## src/rtl/sb_tx_framer.sv

```systemverilog
// USB4 sideband transmit framer: builds AT/LT frames with DLE stuffing and CRC-16,
// then serializes each symbol as start bit, 8 data bits LSB-first, stop bit.
module sb_tx_framer #(
  parameter int          BIT_CYCLES = 1,
  parameter int          DATA_BYTES = 3,
  parameter logic [15:0] CRC_INIT   = 16'hFFFF,
  parameter logic [7:0]  DLE_SYM    = 8'hFE,
  parameter logic [7:0]  ETX_SYM    = 8'h40
) (
  input  logic                    sb_clk,
  input  logic                    rst,
  input  logic                    at_req,
  input  logic                    at_cmd,
  input  logic [7:0]              at_addr,
  input  logic                    at_rw,
  input  logic [6:0]              at_len,
  input  logic                    at_with_data,
  input  logic [8*DATA_BYTES-1:0] at_data,
  input  logic                    lt_req,
  input  logic [7:0]              lt_lse,
  input  logic                    disconnect,
  output logic                    busy,
  output logic                    done,
  output logic                    sbtx
);

  localparam int         IDX_W    = (DATA_BYTES > 1) ? $clog2(DATA_BYTES) : 1;
  localparam logic [IDX_W-1:0] IDX_LAST = IDX_W'(DATA_BYTES - 1);
  localparam logic [3:0] BC_LAST  = 4'(BIT_CYCLES - 1);

  typedef enum logic [3:0] {
    IDLE, DLE1, STX, ADDR, HDR, DATA, CRC_LO, CRC_HI, DLE2, ETX,
    LT_DLE, LT_LSE, LT_CLSE
  } state_t;

  typedef struct packed {
    logic                    cmd;
    logic [7:0]              addr;
    logic                    rw;
    logic [6:0]              len;
    logic                    wd;
    logic [8*DATA_BYTES-1:0] data;
    logic [7:0]              lse;
  } req_t;

  state_t           state_q, state_d, nxt_st;
  logic             busy_q, busy_d;
  logic             done_q, done_d;
  logic [3:0]       bit_cnt_q, bit_cnt_d;
  logic [3:0]       cyc_cnt_q, cyc_cnt_d;
  logic [IDX_W-1:0] idx_q, idx_d;
  logic             stuff_q, stuff_d;
  logic [15:0]      crc_q, crc_d;
  logic [7:0]       sym_q, sym_d, nxt_byte;
  req_t             req_q, req_d;
  logic             accept;

  // CRC-16 poly 8005, message bits consumed LSB-first within each byte
  function automatic logic [15:0] crc_byte(input logic [15:0] crc, input logic [7:0] b);
    logic [15:0] c;
    c = crc;
    for (int i = 0; i < 8; i++) begin
      if (c[15] ^ b[i]) c = {c[14:0], 1'b0} ^ 16'h8005;
      else              c = {c[14:0], 1'b0};
    end
    return c;
  endfunction

  function automatic logic [7:0] sym_byte(input state_t st, input logic [IDX_W-1:0] idx,
                                          input req_t r, input logic [15:0] crc);
    logic [7:0] b;
    b = DLE_SYM;
    case (st)
      STX:     b = r.cmd ? 8'h05 : 8'h04;
      ADDR:    b = r.addr;
      HDR:     b = {r.rw, r.len};
      DATA:    b = r.data[{idx, 3'b000} +: 8];
      CRC_LO:  b = crc[7:0];
      CRC_HI:  b = crc[15:8];
      ETX:     b = ETX_SYM;
      LT_LSE:  b = r.lse;
      LT_CLSE: b = ~r.lse;
      default: b = DLE_SYM;
    endcase
    return b;
  endfunction

  function automatic logic is_stuffable(input state_t st);
    return (st == ADDR) || (st == HDR) || (st == DATA) || (st == CRC_LO) || (st == CRC_HI);
  endfunction

  function automatic logic feeds_crc(input state_t st);
    return (st == STX) || (st == ADDR) || (st == HDR) || (st == DATA);
  endfunction

  assign accept = (state_q == IDLE) && !disconnect && (lt_req || at_req);

  always_comb begin
    state_d   = state_q;
    busy_d    = busy_q;
    done_d    = 1'b0;
    bit_cnt_d = bit_cnt_q;
    cyc_cnt_d = cyc_cnt_q;
    idx_d     = idx_q;
    stuff_d   = stuff_q;
    crc_d     = crc_q;
    sym_d     = sym_q;
    req_d     = req_q;
    nxt_st    = state_q;
    nxt_byte  = sym_q;
    if (disconnect) begin
      state_d   = IDLE;
      busy_d    = 1'b0;
      bit_cnt_d = '0;
      cyc_cnt_d = '0;
      idx_d     = '0;
      stuff_d   = 1'b0;
      crc_d     = CRC_INIT;
    end else if (accept) begin
      req_d     = '{cmd: at_cmd, addr: at_addr, rw: at_rw, len: at_len,
                    wd: at_with_data, data: at_data, lse: lt_lse};
      state_d   = lt_req ? LT_DLE : DLE1;
      busy_d    = 1'b1;
      bit_cnt_d = '0;
      cyc_cnt_d = '0;
      idx_d     = '0;
      stuff_d   = 1'b0;
      crc_d     = CRC_INIT;
      sym_d     = DLE_SYM;
    end else if (busy_q) begin
      if (cyc_cnt_q != BC_LAST) begin
        cyc_cnt_d = cyc_cnt_q + 4'd1;
      end else begin
        cyc_cnt_d = '0;
        if (bit_cnt_q != 4'd9) begin
          bit_cnt_d = bit_cnt_q + 4'd1;
        end else begin
          bit_cnt_d = '0;
          // A DLE inside the body is resent once; the copy never touches the CRC
          if (is_stuffable(state_q) && (sym_q == DLE_SYM) && !stuff_q) begin
            stuff_d = 1'b1;
          end else begin
            stuff_d = 1'b0;
            case (state_q)
              DLE1:    nxt_st = STX;
              STX:     nxt_st = ADDR;
              ADDR:    nxt_st = HDR;
              HDR: begin
                nxt_st = req_q.wd ? DATA : CRC_LO;
                idx_d  = '0;
              end
              DATA: begin
                if (idx_q == IDX_LAST) nxt_st = CRC_LO;
                else begin
                  nxt_st = DATA;
                  idx_d  = idx_q + 1'b1;
                end
              end
              CRC_LO:  nxt_st = CRC_HI;
              CRC_HI:  nxt_st = DLE2;
              DLE2:    nxt_st = ETX;
              LT_DLE:  nxt_st = LT_LSE;
              LT_LSE:  nxt_st = LT_CLSE;
              default: nxt_st = IDLE;
            endcase
            state_d = nxt_st;
            if (nxt_st == IDLE) begin
              busy_d = 1'b0;
              done_d = 1'b1;
            end else begin
              nxt_byte = sym_byte(nxt_st, idx_d, req_q, crc_q);
              sym_d    = nxt_byte;
              if (feeds_crc(nxt_st)) crc_d = crc_byte(crc_q, nxt_byte);
            end
          end
        end
      end
    end
  end

  always_ff @(posedge sb_clk or negedge rst) begin
    if (!rst) begin
      state_q   <= IDLE;
      busy_q    <= 1'b0;
      done_q    <= 1'b0;
      bit_cnt_q <= '0;
      cyc_cnt_q <= '0;
      idx_q     <= '0;
      stuff_q   <= 1'b0;
      crc_q     <= CRC_INIT;
    end else begin
      state_q   <= state_d;
      busy_q    <= busy_d;
      done_q    <= done_d;
      bit_cnt_q <= bit_cnt_d;
      cyc_cnt_q <= cyc_cnt_d;
      idx_q     <= idx_d;
      stuff_q   <= stuff_d;
      crc_q     <= crc_d;
    end
  end

  always_ff @(posedge sb_clk) begin
    req_q <= req_d;
    sym_q <= sym_d;
  end

  // Line is forced idle whenever no frame is active, including during reset
  always_comb begin
    sbtx = 1'b1;
    if (busy_q) begin
      if (bit_cnt_q == 4'd0)      sbtx = 1'b0;
      else if (bit_cnt_q == 4'd9) sbtx = 1'b1;
      else                        sbtx = sym_q[3'(bit_cnt_q - 4'd1)];
    end
  end

  assign busy = busy_q;
  assign done = done_q;

endmodule

```

## config.mk

```make
export PLATFORM = ihp-sg13g2
export DESIGN_NAME = sb_tx_framer
export DESIGN_NICKNAME = d
export VERILOG_FILES = /design/src/rtl/sb_tx_framer.sv
export SDC_FILE = /design/constraint.sdc
export NUM_CORES = 1
export LEC_CHECK = 0
export BUFFER_PORTS_ARGS = -buffer_cell sg13g2_buf_2
export CAP_MARGIN = 0
export CORE_MARGIN = 20
export CORE_UTILIZATION = 58
export CTS_CLUSTER_DIAMETER = 100
export DETAILED_ROUTE_END_ITERATION = 10
export PLACE_DENSITY = 0.81
export SYNTH_ARGS = -nofsm -noshare
export SYNTH_HDL_FRONTEND = slang
export SYNTH_SLANG_ARGS = --single-unit
```

## constraint.sdc

```tcl
create_clock -name sb_clk -period 2.82 [get_ports sb_clk]
set_input_delay 0.564 -clock sb_clk [delete_from_list [all_inputs] [get_ports sb_clk]]
set_output_delay 0.564 -clock sb_clk [all_outputs]
set_load 0.02 [all_outputs]
```

==> impl_results.md, run 1 <==
- #FFs+latches synth: 91
- Post-layout minimum cycle time: 2400 ps
- Nets@finish: 741
- CTS Buffer Depth: 2
- CTS tree: done
- Largest area contributor in the netlist: dfrbpq_1
- Post-CTS setup buffers: 0
- Net load switching power: 0.00153 W
- PwrDens: 483 nW/um^2
- DR pass1 iterations: 4
- Resize count post-CTS: 0
- Die H: 167 um
- Worst-Skew Late Latency: ~340 ps
- Area delta synth->final: 14.0%
- Compound-Gate Fraction of Synth Area: 11.9%
- Initial DRC Count: just under 400
- Synthesized netlist cell count: roughly 550
- Clk pwr share: 14.7%
- Leak: 348 nW
- Placed instance area: 10,200 um^2
- Routed Antenna Nets: 0
- Worst Path Arrival: 2620 ps
- Vias in the first global route: 4,512
- Final Hold Viols: 0
- Critical path class: flip-flop to flip-flop
- Die W: 167 um
- GR Util Metal3: 14.2%
- Register area share after synthesis: a little under half
- Top-area cell type share of the netlist area: 47.9%
- Global Route Metal4 Usage: 0.243%
- Dominant synthesized flop cell: dfrbpq_1
- Die area: 27,800 um^2
- Final instance area: 10,600 um^2
- CP most frequent cell: buf_1
- Simple-gate portion of the synthesized area: between 10% and 20%
- Critical path endpoint category: flip-flop
- Average size of a mapped cell: 17.1 um^2
- Drt drc: 0
- Netlist Area Pre-Place: 9300 um^2
- Combinational power share: 37.0%
- First-pass GRT wire length: ~30 mm
- Filler cell count: 724
- Max IR drop VDD: 8.57 mV
- Slew Limit Fails: 0
- Synth area leaders: dfrbpq_1 48%, mux2_1 11%, a21oi_1 3.9%
- Slew at the pin closest to its max-slew limit: 391 ps
- Final period util: between 80 and 90%
- Largest family of logic cells by synthesized area: simple AND/OR/NAND/NOR gates
- Critical Path Fanout Max: 8
- Register area: 4460 um^2
- Tap Cells: 0
- Site Rows: 32
- Pin count of the biggest net entering global routing: 17
- Status: finished with violations
- TNS Setup: 0 ps
- Worst Path Required: between 3000 and 4000 ps
- Top delay family on crit path: XOR/XNOR gates
- Failing checks: fanout limit
- Rel. slew slack: 84.4%
- Grt peak-use layer: Metal2
- All-Layer GR Usage: a little under a tenth
- CP bufs+invs: 3
- Worst hold path class: flip-flop to flip-flop
- Total Wirelength: 18.6 mm
- Max-fanout violation count: 1
- Io pins: just under 60
- Clock transition at the registers of the reported paths: roughly 40 ps
- Hold Buf Count CTS: 0
- Power Total: 0.00512 W
- Avg WL per Cell: 27.0 um
- Seq pwr share: between 40% and 50%
- # setup viols final: 0
- Starting density of the core: around three fifths
- GR Util Metal2: 23.8%
- Via count: 4,432
- Core ar.: 15,300 um^2
- Antenna cell count: 0
- Crit path largest cell delay: 230 ps
- Slowest-stage cell, CP: dfrbpq_1
- Max Cap Viol: 0
- Internal power: 0.00359 W
- Xor/xnor share of the synthesized area: 4.52%
- Synth warnings: 1
- RePlAce Congestion: 0.511
- Vias/cell: 6.43
- Sw Ratio: 29.9%
- IO Port Bufs: 57
- Share of cells above drive strength 1: roughly an eighth
- Total global routing overflow: 0
- Startpoint Class: flip-flop
- Mux share of post-synthesis cell area: between 10 and 15%
- CP cell instances: buf_1 -> buf_1 -> nor2_1 -> a21oi_2 -> buf_1 -> nor3_1 -> or4_1 -> a21oi_1 -> xnor2_1 -> xor2_1 -> xnor2_1 -> xor2_1 -> nand4_1 -> nand3_1
- Clk_skew: 3.38 ps
- Fmax: 417 MHz
- RSZ-0062 raised after global routing: false
- Root Buffer: buf_4
- Synth unique cells: 36
- CTS Sinks: 91
- Area of the multi-input gates: 4320 um^2
- Initial antenna violation count: 0
- Cts bufs inserted: 17
- DP HPWL: 14.8 mm
- H-tree levels: 4
-- routing by layer --
metal,wire length (um),up-vias
Metal1,-,2207
Metal3,8160,173
Metal2,9460,2050
Metal4,980,2
Metal5,25,-
-- cell usage in the layout (no fill, tap or decap), types with 3 or more instances in the layout --
master	synthesis	final
dfrbpq_1	91	91
buf_2	6	58
tiehi	1	58
mux2_1	57	57
nand2_1	50	50
buf_1	25	46
a21oi_1	40	40
o21ai_1	39	39
nor2_1	35	35
inv_1	22	27
a22oi_1	22	22
nand3_1	21	21
xnor2_1	20	20
buf_8	4	16
nor3_1	15	15
nand2b_1	11	11
nand3b_1	10	10
nand4_1	10	10
nor2b_1	9	9
xor2_1	9	9
nor4_1	5	5
or2_1	5	5
a221oi_1	5	5
a21o_1	5	5
or3_1	4	4
nor2b_2	3	3
and4_1	3	3
or4_1	3	3
-- sequential cells by signal, summed over array words and instances (netlist names) --
signal	cells
busy	1
req_q	50
crc_q	16
sym_q	8
done	1
cyc_cnt_q	4
state_q	4
bit_cnt_q	4
idx_q	2
stuff_q	1
-- cell type report --
class	count	share of cell area (%)
flip-flops and latches	91	42.0
tie cells	58	3.97
inverters	23	1.20
clock buffers	17	3.69
repair buffers	104	8.11
clock inverters	5	0.257
multi-input cells	391	40.8
-- cell families (layout without fill, tap and decap cells) --
family	count (synthesis)	after routing
simple gates	193	193
compound gates	112	112
flops	91	91
buf+inv	62	149
mux	57	57
xor+xnor	29	29
other cells	1	58
-- worst paths after layout --
kind                       cells past startpoint        end        from  slack, ps
max in group asynchronous                      3   crc_q[4]         rst       1850
min in group asynchronous                      1   crc_q[8]         rst        460
min reg2reg                                    2    stuff_q     stuff_q        290
max                                           14  crc_q[15]  state_q[0]        420
max reg2reg                                   14  crc_q[15]  state_q[0]        420
min                                            2    stuff_q     stuff_q        290
-- metrics by stage --
step           instances  hold WS (ps)  worst slack (ps)  utilization, %
6_report             689           294               419            69.5
5_1_grt              689           310               240            69.5
4_1_cts              689           296               475            69.5
3_5_place_dp         667           286               497            66.7
3_3_place_gp         667           284               614            66.7
2_1_floorplan        602           268               947               -
-- worst min-delay path: stages (launching register included) --
cell,delay [ps]
dfrbpq_1,180
inv_1,30
a21oi_1,50
-- Yosys cell counts, types with 4 or more instances --
| cell | instances |
|---|---|
| buf_2 | 6 |
| a21o_1 | 5 |
| nand2b_1 | 11 |
| nor4_1 | 5 |
| mux2_1 | 57 |
| or2_1 | 5 |
| nand3b_1 | 10 |
| or3_1 | 4 |
| dfrbpq_1 | 91 |
| buf_1 | 25 |
| a21oi_1 | 40 |
| inv_1 | 22 |
| xnor2_1 | 20 |
| a221oi_1 | 5 |
| a22oi_1 | 22 |
| xor2_1 | 9 |
| nand4_1 | 10 |
| nand2_1 | 50 |
| nor3_1 | 15 |
| nand3_1 | 21 |
| nor2b_1 | 9 |
| nor2_1 | 35 |
| o21ai_1 | 39 |
| buf_8 | 4 |
| buf_4 | 4 |
-- power groups by stage --
stage	sequential [W]	combinational (W)	clock (W)
floorplan	0.00239	0.00153	0
global placement	0.00248	0.00180	0
detailed placement	0.00249	0.00184	0
CTS	0.00248	0.00185	0.000768
global route	0.00251	0.00204	0.000812
finish	0.00247	0.00190	0.000754
Note: power is estimated with default switching activity, not from simulation.
==> run 2: changes to the inputs <==
--- a/config.mk
+++ b/config.mk
@@ -11,7 +11,7 @@
 export CORE_UTILIZATION = 58
 export CTS_CLUSTER_DIAMETER = 100
 export DETAILED_ROUTE_END_ITERATION = 10
-export PLACE_DENSITY = 0.81
+export PLACE_DENSITY = 0.88
 export SYNTH_ARGS = -nofsm -noshare
 export SYNTH_HDL_FRONTEND = slang
 export SYNTH_SLANG_ARGS = --single-unit
==> run 2 against run 1 <==
Against the previous run: the flow still finishes with violations (fanout limit); fmax shrank 1.9%; non-clock buffer count grew 1; combinational power is essentially flat; register-to-register slack lost 50 ps; first-iteration DRC count shrank 13%; hold slack gained 19 ps; clock power shrank 0.8%; flip-flop and latch count is the same; wire length grew 0.70%; critical path type unchanged.
==> impl_results.md, run 2 (synthesis results as in run 1) <==
- Site Rows: 32 (unchanged)
- Critical Path Fanout Max: 8 (unchanged)
- Commonest non-fill, non-tap cell in the layout: dfrbpq_1
- Initial DRC Count: 337 (-13%)
- Root Buffer: buf_4
- Worst slack at placement: 490 ps (-7.38 ps)
- Post-CTS setup buffers: 0 (unchanged)
- Post-layout minimum cycle time: 2450 ps (+45.6 ps)
- TNS Setup: 0 ps (unchanged)
- Combinational power share: 37.3% (+0.3 points)
- Internal power: 0.00359 W (about the same)
- Sw Ratio: 29.9% (-0.056 points)
- Drt drc: 0 (unchanged)
- Seq pwr share: 48.1% (-0.2 points)
- PwrDens: 483 nW/um^2 (about the same)
- Slowest-stage cell, CP: dfrbpq_1
- Total global routing overflow: 0 (unchanged)
- Worst Path Required: 3040 ps (about the same)
- Die W: 167 um (unchanged)
- Resize count post-CTS: 0 (unchanged)
- IO Port Bufs: 57 (unchanged)
- RePlAce Congestion: 0.557 (+9.1%)
- Slew Limit Fails: 0 (unchanged)
- Placed instance area: 10,200 um^2 (about the same)
- Tap Cells: 0 (unchanged)
- Hold Buf Count CTS: 0 (unchanged)
- Nets@finish: 742 (+0.13%)
- Initial antenna violation count: 0 (unchanged)
- Antenna cell count: 0 (unchanged)
- Most frequent cells in the layout: 91 x dfrbpq_1, 58 x buf_2, 58 x tiehi
- Leak: 354 nW (+1.9%)
- Pin count of the biggest net entering global routing: 17 (unchanged)
- Top delay family on crit path: XOR/XNOR gates
- Total Wirelength: 18.8 mm (+0.70%)
- Largest register FFs: 50 (unchanged)
- Final cell count without fillers: 690 (+0.15%)
- Cells after DPL: 668 (+0.15%)
- Io pins: 58 (unchanged)
- First-pass GRT wire length: 29.1 mm (-2.4%)
- DR pass1 iterations: 5 (+1)
- Core ar.: 15,300 um^2 (unchanged)
- Status: finished with violations
- Worst hold start: crc_q[4]
- Clk pwr share: 14.6% (about the same)
- Worst hold path class: flip-flop to flip-flop
- Critical path endpoint category: flip-flop
- Die area: 27,800 um^2 (unchanged)
- Crit path largest cell delay: 230 ps (about the same)
- CTS tree: done
- Post-layout worst setup margin: 374 ps (-45.6 ps)
- RSZ-0062 raised after global routing: false
- CP startpoint: state_q[1]
- CTS Buffer Depth: 2 (unchanged)
- Worst Path Arrival: 2670 ps (+50 ps)
- H-tree levels: 4 (unchanged)
- Max-fanout violation count: 1 (unchanged)
- Worst-Skew Late Latency: 340 ps (about the same)
- All-Layer GR Usage: 9.13% (-0.14 points)
- Vias in the first global route: 4,486 (-0.58%)
- Rel. slew slack: 85.7% (+1.3 points)
- # setup viols final: 0 (unchanged)
- Failing checks: fanout limit
- Final Hold Viols: 0 (unchanged)
- Die H: 167 um (unchanged)
- Cts bufs inserted: 17 (unchanged)
- Net load switching power: 0.00153 W (-0.20%)
- Start of the worst register-to-register path: state_q[1]
- Starting density of the core: 60.9% (unchanged)
- Final period util: 86.7% (+1.6 points)
- Clk_skew: 5.97 ps (+2.58 ps)
- DP HPWL: 14.9 mm (+0.41%)
- CP bufs+invs: 2 (-1)
- Clock transition at the registers of the reported paths: 40 ps (about the same)
- Max IR drop VDD: 6.86 mV (-20%)
- Area delta synth->final: 14.1% (about the same)
- CTS Sinks: 91 (unchanged)
- Final instance area: 10,600 um^2 (about the same)
- Avg WL per Cell: 27.2 um (+0.55%)
- CP most frequent cell: xor2_1
- Via count: 4,504 (+1.6%)
- Startpoint Class: flip-flop
- Slew at the pin closest to its max-slew limit: 358 ps (-32.7 ps)
- Max Cap Viol: 0 (unchanged)
- Routed Antenna Nets: 0 (unchanged)
- Fmax: 409 MHz (-1.9%)
- CP cell instances: buf_1 -> buf_1 -> nand2b_1 -> nor3_2 -> a221oi_1 -> nand3b_1 -> xor2_1 -> xnor2_1 -> xor2_1 -> xnor2_1 -> xor2_1 -> nand4_1 -> nand3_1
- Biggest regs: req_q (50), crc_q (16), sym_q (8)
- Vias/cell: 6.53 (+1.5%)
- Reg with most FFs: req_q
- Share of cells above drive strength 1: 12.3% (-0.018 points)
- Critical path class: flip-flop to flip-flop
- WHS: 313 ps (+18.8 ps)
[run 2: cell types whose count changed in the layout (fill, tap and decap cells not counted), sizes merged]
cell / delta
buf: +1
[run 2: power groups by stage]
stage | clock network [W] | registers [W] | logic, W
floorplan | 0 | 0.00239 | 0.00153
global placement | 0 | 0.00247 | 0.00180
detailed placement | 0 | 0.00249 | 0.00185
CTS | 0.000762 | 0.00247 | 0.00187
global route | 0.000811 | 0.00250 | 0.00206
finish | 0.000748 | 0.00246 | 0.00191
[run 2: worst paths after layout]
check | end | slack, ps | cells after the start
min in group asynchronous | cyc_cnt_q[1] | 470 | 1
max reg2reg | crc_q[15] | 370 | 13
max | crc_q[15] | 370 | 13
min | crc_q[12] | 310 | 2
min reg2reg | crc_q[12] | 310 | 2
max in group asynchronous | crc_q[14] | 1850 | 3
[run 2: per-layer routing]
layer	part of all wire (%)	vias to the layer above	global-route usage, %	routed length [um]
Metal4	7.3	18	0.502	1360
Metal2	49	2025	23.0	9250
Metal5	0.72	-	0.138	136
Metal1	-	2208	-	-
Metal3	43	253	13.9	8010
[run 2: layout make-up]
type,instances,area [um^2]
Fill cell,706,4650
Clock inverter,5,27.2
Tie cell,58,421
Inverter,23,127
Multi-Input combinational cell,391,4320
Sequential cell,91,4460
Clock buffer,17,392
Timing Repair Buffer,105,867
[run 2: per-stage QoR]
step / util [%] / total power [W]
after floorplan: - / 0.00393
after global placement: 66.8 / 0.00427
after detailed placement: 66.8 / 0.00434
after CTS: 69.5 / 0.00510
after global routing: 69.5 / 0.00537
final: 69.5 / 0.00512
[run 2: worst register-to-register path: cells and delay by family, from the launching register on]
family,cells,stage delay [ps]
DFF,1,230
buffers and inverters,2,390
and+or+nand+nor,5,620
xor gates and xnor gates,5,920
AOI/OAI and AO/OA,1,180
==> run 3: changes to the inputs <==
==> constraint.sdc (replaced) <==
create_clock -name sb_clk -period 2.82 [get_ports sb_clk]
set_input_delay 0.564 -clock sb_clk [delete_from_list [all_inputs] [get_ports sb_clk]]
set_output_delay 0.564 -clock sb_clk [all_outputs]
set_load 0.01 [all_outputs]
==> run 3 against run 2 <==
Against the previous run: the run still ends with fanout limit unresolved; clock power is 0.7% higher; hold slack hardly changed; die area unchanged; clock skew rose by 3.5 ps; critical path depth stayed put; wire length decreased by 1.2%; first-iteration DRC count decreased by 5.9%; utilization unchanged; cell area did not move; cell count is the same; sequential share of layout area is the same; flip-flop and latch count is the same; largest power group unchanged; highest routed layer unchanged.
==> impl_results.md, run 3 (synthesis results as in run 1) <==
- Most frequent cells in the layout: 91 x dfrbpq_1, 58 x buf_2, 58 x tiehi
- Io pins: 58 (unchanged)
- CP cell instances: buf_1 -> buf_1 -> nand2b_1 -> nor3_2 -> a221oi_1 -> nand3b_1 -> xor2_1 -> xnor2_1 -> xor2_1 -> xnor2_1 -> xor2_1 -> nand4_1 -> nand3_1
- Avg WL per Cell: 26.9 um (-1.2%)
- First-pass GRT wire length: 28.8 mm (-1.3%)
- Worst Path Arrival: 2690 ps (+20 ps)
- CP most frequent cell: xor2_1
- Antenna cell count: 0 (unchanged)
- Global Route Metal4 Usage: 0.259% (-0.24 points)
- Grt peak-use layer: Metal2
- Reg with most FFs: req_q
- Starting density of the core: 60.9% (unchanged)
- H-tree levels: 4 (unchanged)
- Clk_skew: 9.44 ps (+3.48 ps)
- Worst slack at placement: 471 ps (-19.5 ps)
- Top delay family on crit path: XOR/XNOR gates
- Fmax: 404 MHz (-1.1%)
- Post-layout worst setup margin: 347 ps (-27.2 ps)
- Site Rows: 32 (unchanged)
- CTS Sinks: 91 (unchanged)
- RSZ-0062 raised after global routing: false
- # setup viols final: 0 (unchanged)
- Critical Path Fanout Max: 7 (-1)
- Filler cell count: 706 (unchanged)
- RePlAce Congestion: 0.557 (about the same)
- Final instance area: 10,600 um^2 (unchanged)
- Biggest regs: req_q (50), crc_q (16), sym_q (8)
- Max Cap Viol: 0 (unchanged)
- Nets@finish: 742 (unchanged)
- Status: finished with violations
- WHS: 313 ps (+0.242 ps)
- IO Port Bufs: 57 (unchanged)
- Via count: 4,484 (-0.44%)
- PwrDens: 484 nW/um^2 (+0.33%)
- Final cell count without fillers: 690 (unchanged)
- Vias in the first global route: 4,333 (-3.4%)
- Pin count of the biggest net entering global routing: 17 (unchanged)
- Hold Buf Count CTS: 0 (unchanged)
- Final Hold Viols: 0 (unchanged)
- DP HPWL: 14.7 mm (-1.3%)
- Post-layout minimum cycle time: 2470 ps (+27.2 ps)
- Rel. slew slack: 85.9% (+0.20 points)
- TNS Setup: 0 ps (unchanged)
- Die H: 167 um (unchanged)
- Crit path largest cell delay: 250 ps (+20 ps)
- Worst Path Required: 3040 ps (about the same)
- Largest register FFs: 50 (unchanged)
- Initial DRC Count: 317 (-5.9%)
- Slew Limit Fails: 0 (unchanged)
- Critical path class: flip-flop to flip-flop
- Placed instance area: 10,200 um^2 (unchanged)
- Post-CTS setup buffers: 0 (unchanged)
- Leak: 354 nW (-0.22%)
- Slowest-stage cell, CP: dfrbpq_1
- Worst hold path class: flip-flop to flip-flop
- GR Util Metal3: 13.8% (-0.17 points)
- Slew at the pin closest to its max-slew limit: 353 ps (-4.94 ps)
- Routed Metal4 length: 1.28 mm (-6.2%)
- CTS tree: done
- Startpoint Class: flip-flop
- All-Layer GR Usage: 8.99% (-0.13 points)
- Max-fanout violation count: 1 (unchanged)
- Total Wirelength: 18.5 mm (-1.2%)
- Resize count post-CTS: 0 (unchanged)
- Register area: 4460 um^2 (unchanged)
- Failing checks: fanout limit
- Worst-Skew Late Latency: 340 ps (about the same)
- CP bufs+invs: 2 (unchanged)
- Area delta synth->final: 14.1% (unchanged)
- Die area: 27,800 um^2 (unchanged)
- Vias/cell: 6.50 (-0.44%)
- Commonest non-fill, non-tap cell in the layout: dfrbpq_1
- Area of the multi-input gates: 4320 um^2 (unchanged)
- Drt drc: 0 (unchanged)
- Total global routing overflow: 0 (unchanged)
- Die W: 167 um (unchanged)
- DR pass1 iterations: 5 (unchanged)
- GR Util Metal2: 23.0% (+0.032 points)
- Cts bufs inserted: 17 (unchanged)
- Final period util: 87.7% (+0.96 points)
- Clock transition at the registers of the reported paths: 40 ps (about the same)
- Initial antenna violation count: 0 (unchanged)
- Tap Cells: 0 (unchanged)
- Cells after DPL: 668 (unchanged)
- Core ar.: 15,300 um^2 (unchanged)
- Root Buffer: buf_4
- Max IR drop VDD: 10.1 mV (+48%)
- DRT Metal2 WL: 9.14 mm (-1.2%)
- Routed Antenna Nets: 0 (unchanged)
- Metal3 routed WL: 8.07 mm (+0.71%)
- Share of cells above drive strength 1: 12.3% (unchanged)
- Critical path endpoint category: flip-flop
- CTS Buffer Depth: 2 (unchanged)
[run 3: cell counts in the layout (fill, tap and decap cells not counted)]
No cell type changed its count.
[run 3: power breakdown]
part | internal [W] | switching, W
sequential | 0.00228 | 0.000184
clock | 0.000433 | 0.000320
combinational | 0.000883 | 0.00104
[run 3: worst paths after layout]
| kind | start | end | slack [ps] | cells past startpoint |
|---|---|---|---|---|
| setup / recovery | state_q[0] | crc_q[15] | 350 | 13 |
| hold / removal | stuff_q | stuff_q | 310 | 2 |
| setup reg to reg | state_q[0] | crc_q[15] | 350 | 13 |
| hold reg to reg | stuff_q | stuff_q | 310 | 2 |
| max in group asynchronous | rst | crc_q[10] | 1830 | 3 |
| min in group asynchronous | rst | cyc_cnt_q[2] | 480 | 1 |
[run 3: area by class of cell]
| type | instances | area share, % |
|---|---|---|
| flip-flops and latches | 91 | 42.0 |
| inverters | 23 | 1.20 |
| multi-input cells | 391 | 40.7 |
| repair buffers | 105 | 8.17 |
| tie cells | 58 | 3.97 |
| clock buffers | 17 | 3.69 |
| clock inverters | 5 | 0.256 |
[run 3: layer usage]
layer   share of wire, %  vias up
Metal4               6.9       13
Metal2                49     2026
Metal5              0.23        -
Metal3                44      243
Metal1                 -     2202
[run 3: worst register-to-register path, delay by kind of cell, from the launching register on]
| kind | cells | stage delay (ps) |
|---|---|---|
| AO/OA/AOI/OAI | 1 | 140 |
| flip-flops | 1 | 250 |
| buffers and inverters | 2 | 360 |
| XOR/XNOR | 5 | 930 |
| AND/OR/NAND/NOR | 5 | 670 |
[run 3: metrics by stage]
| step | util (%) | power [W] |
|---|---|---|
| 2_1_floorplan | - | 0.00392 |
| 4_1_cts | 69.5 | 0.00512 |
| 6_report | 69.5 | 0.00514 |
| 5_1_grt | 69.5 | 0.00538 |
| 3_5_place_dp | 66.8 | 0.00435 |
| 3_3_place_gp | 66.8 | 0.00427 |
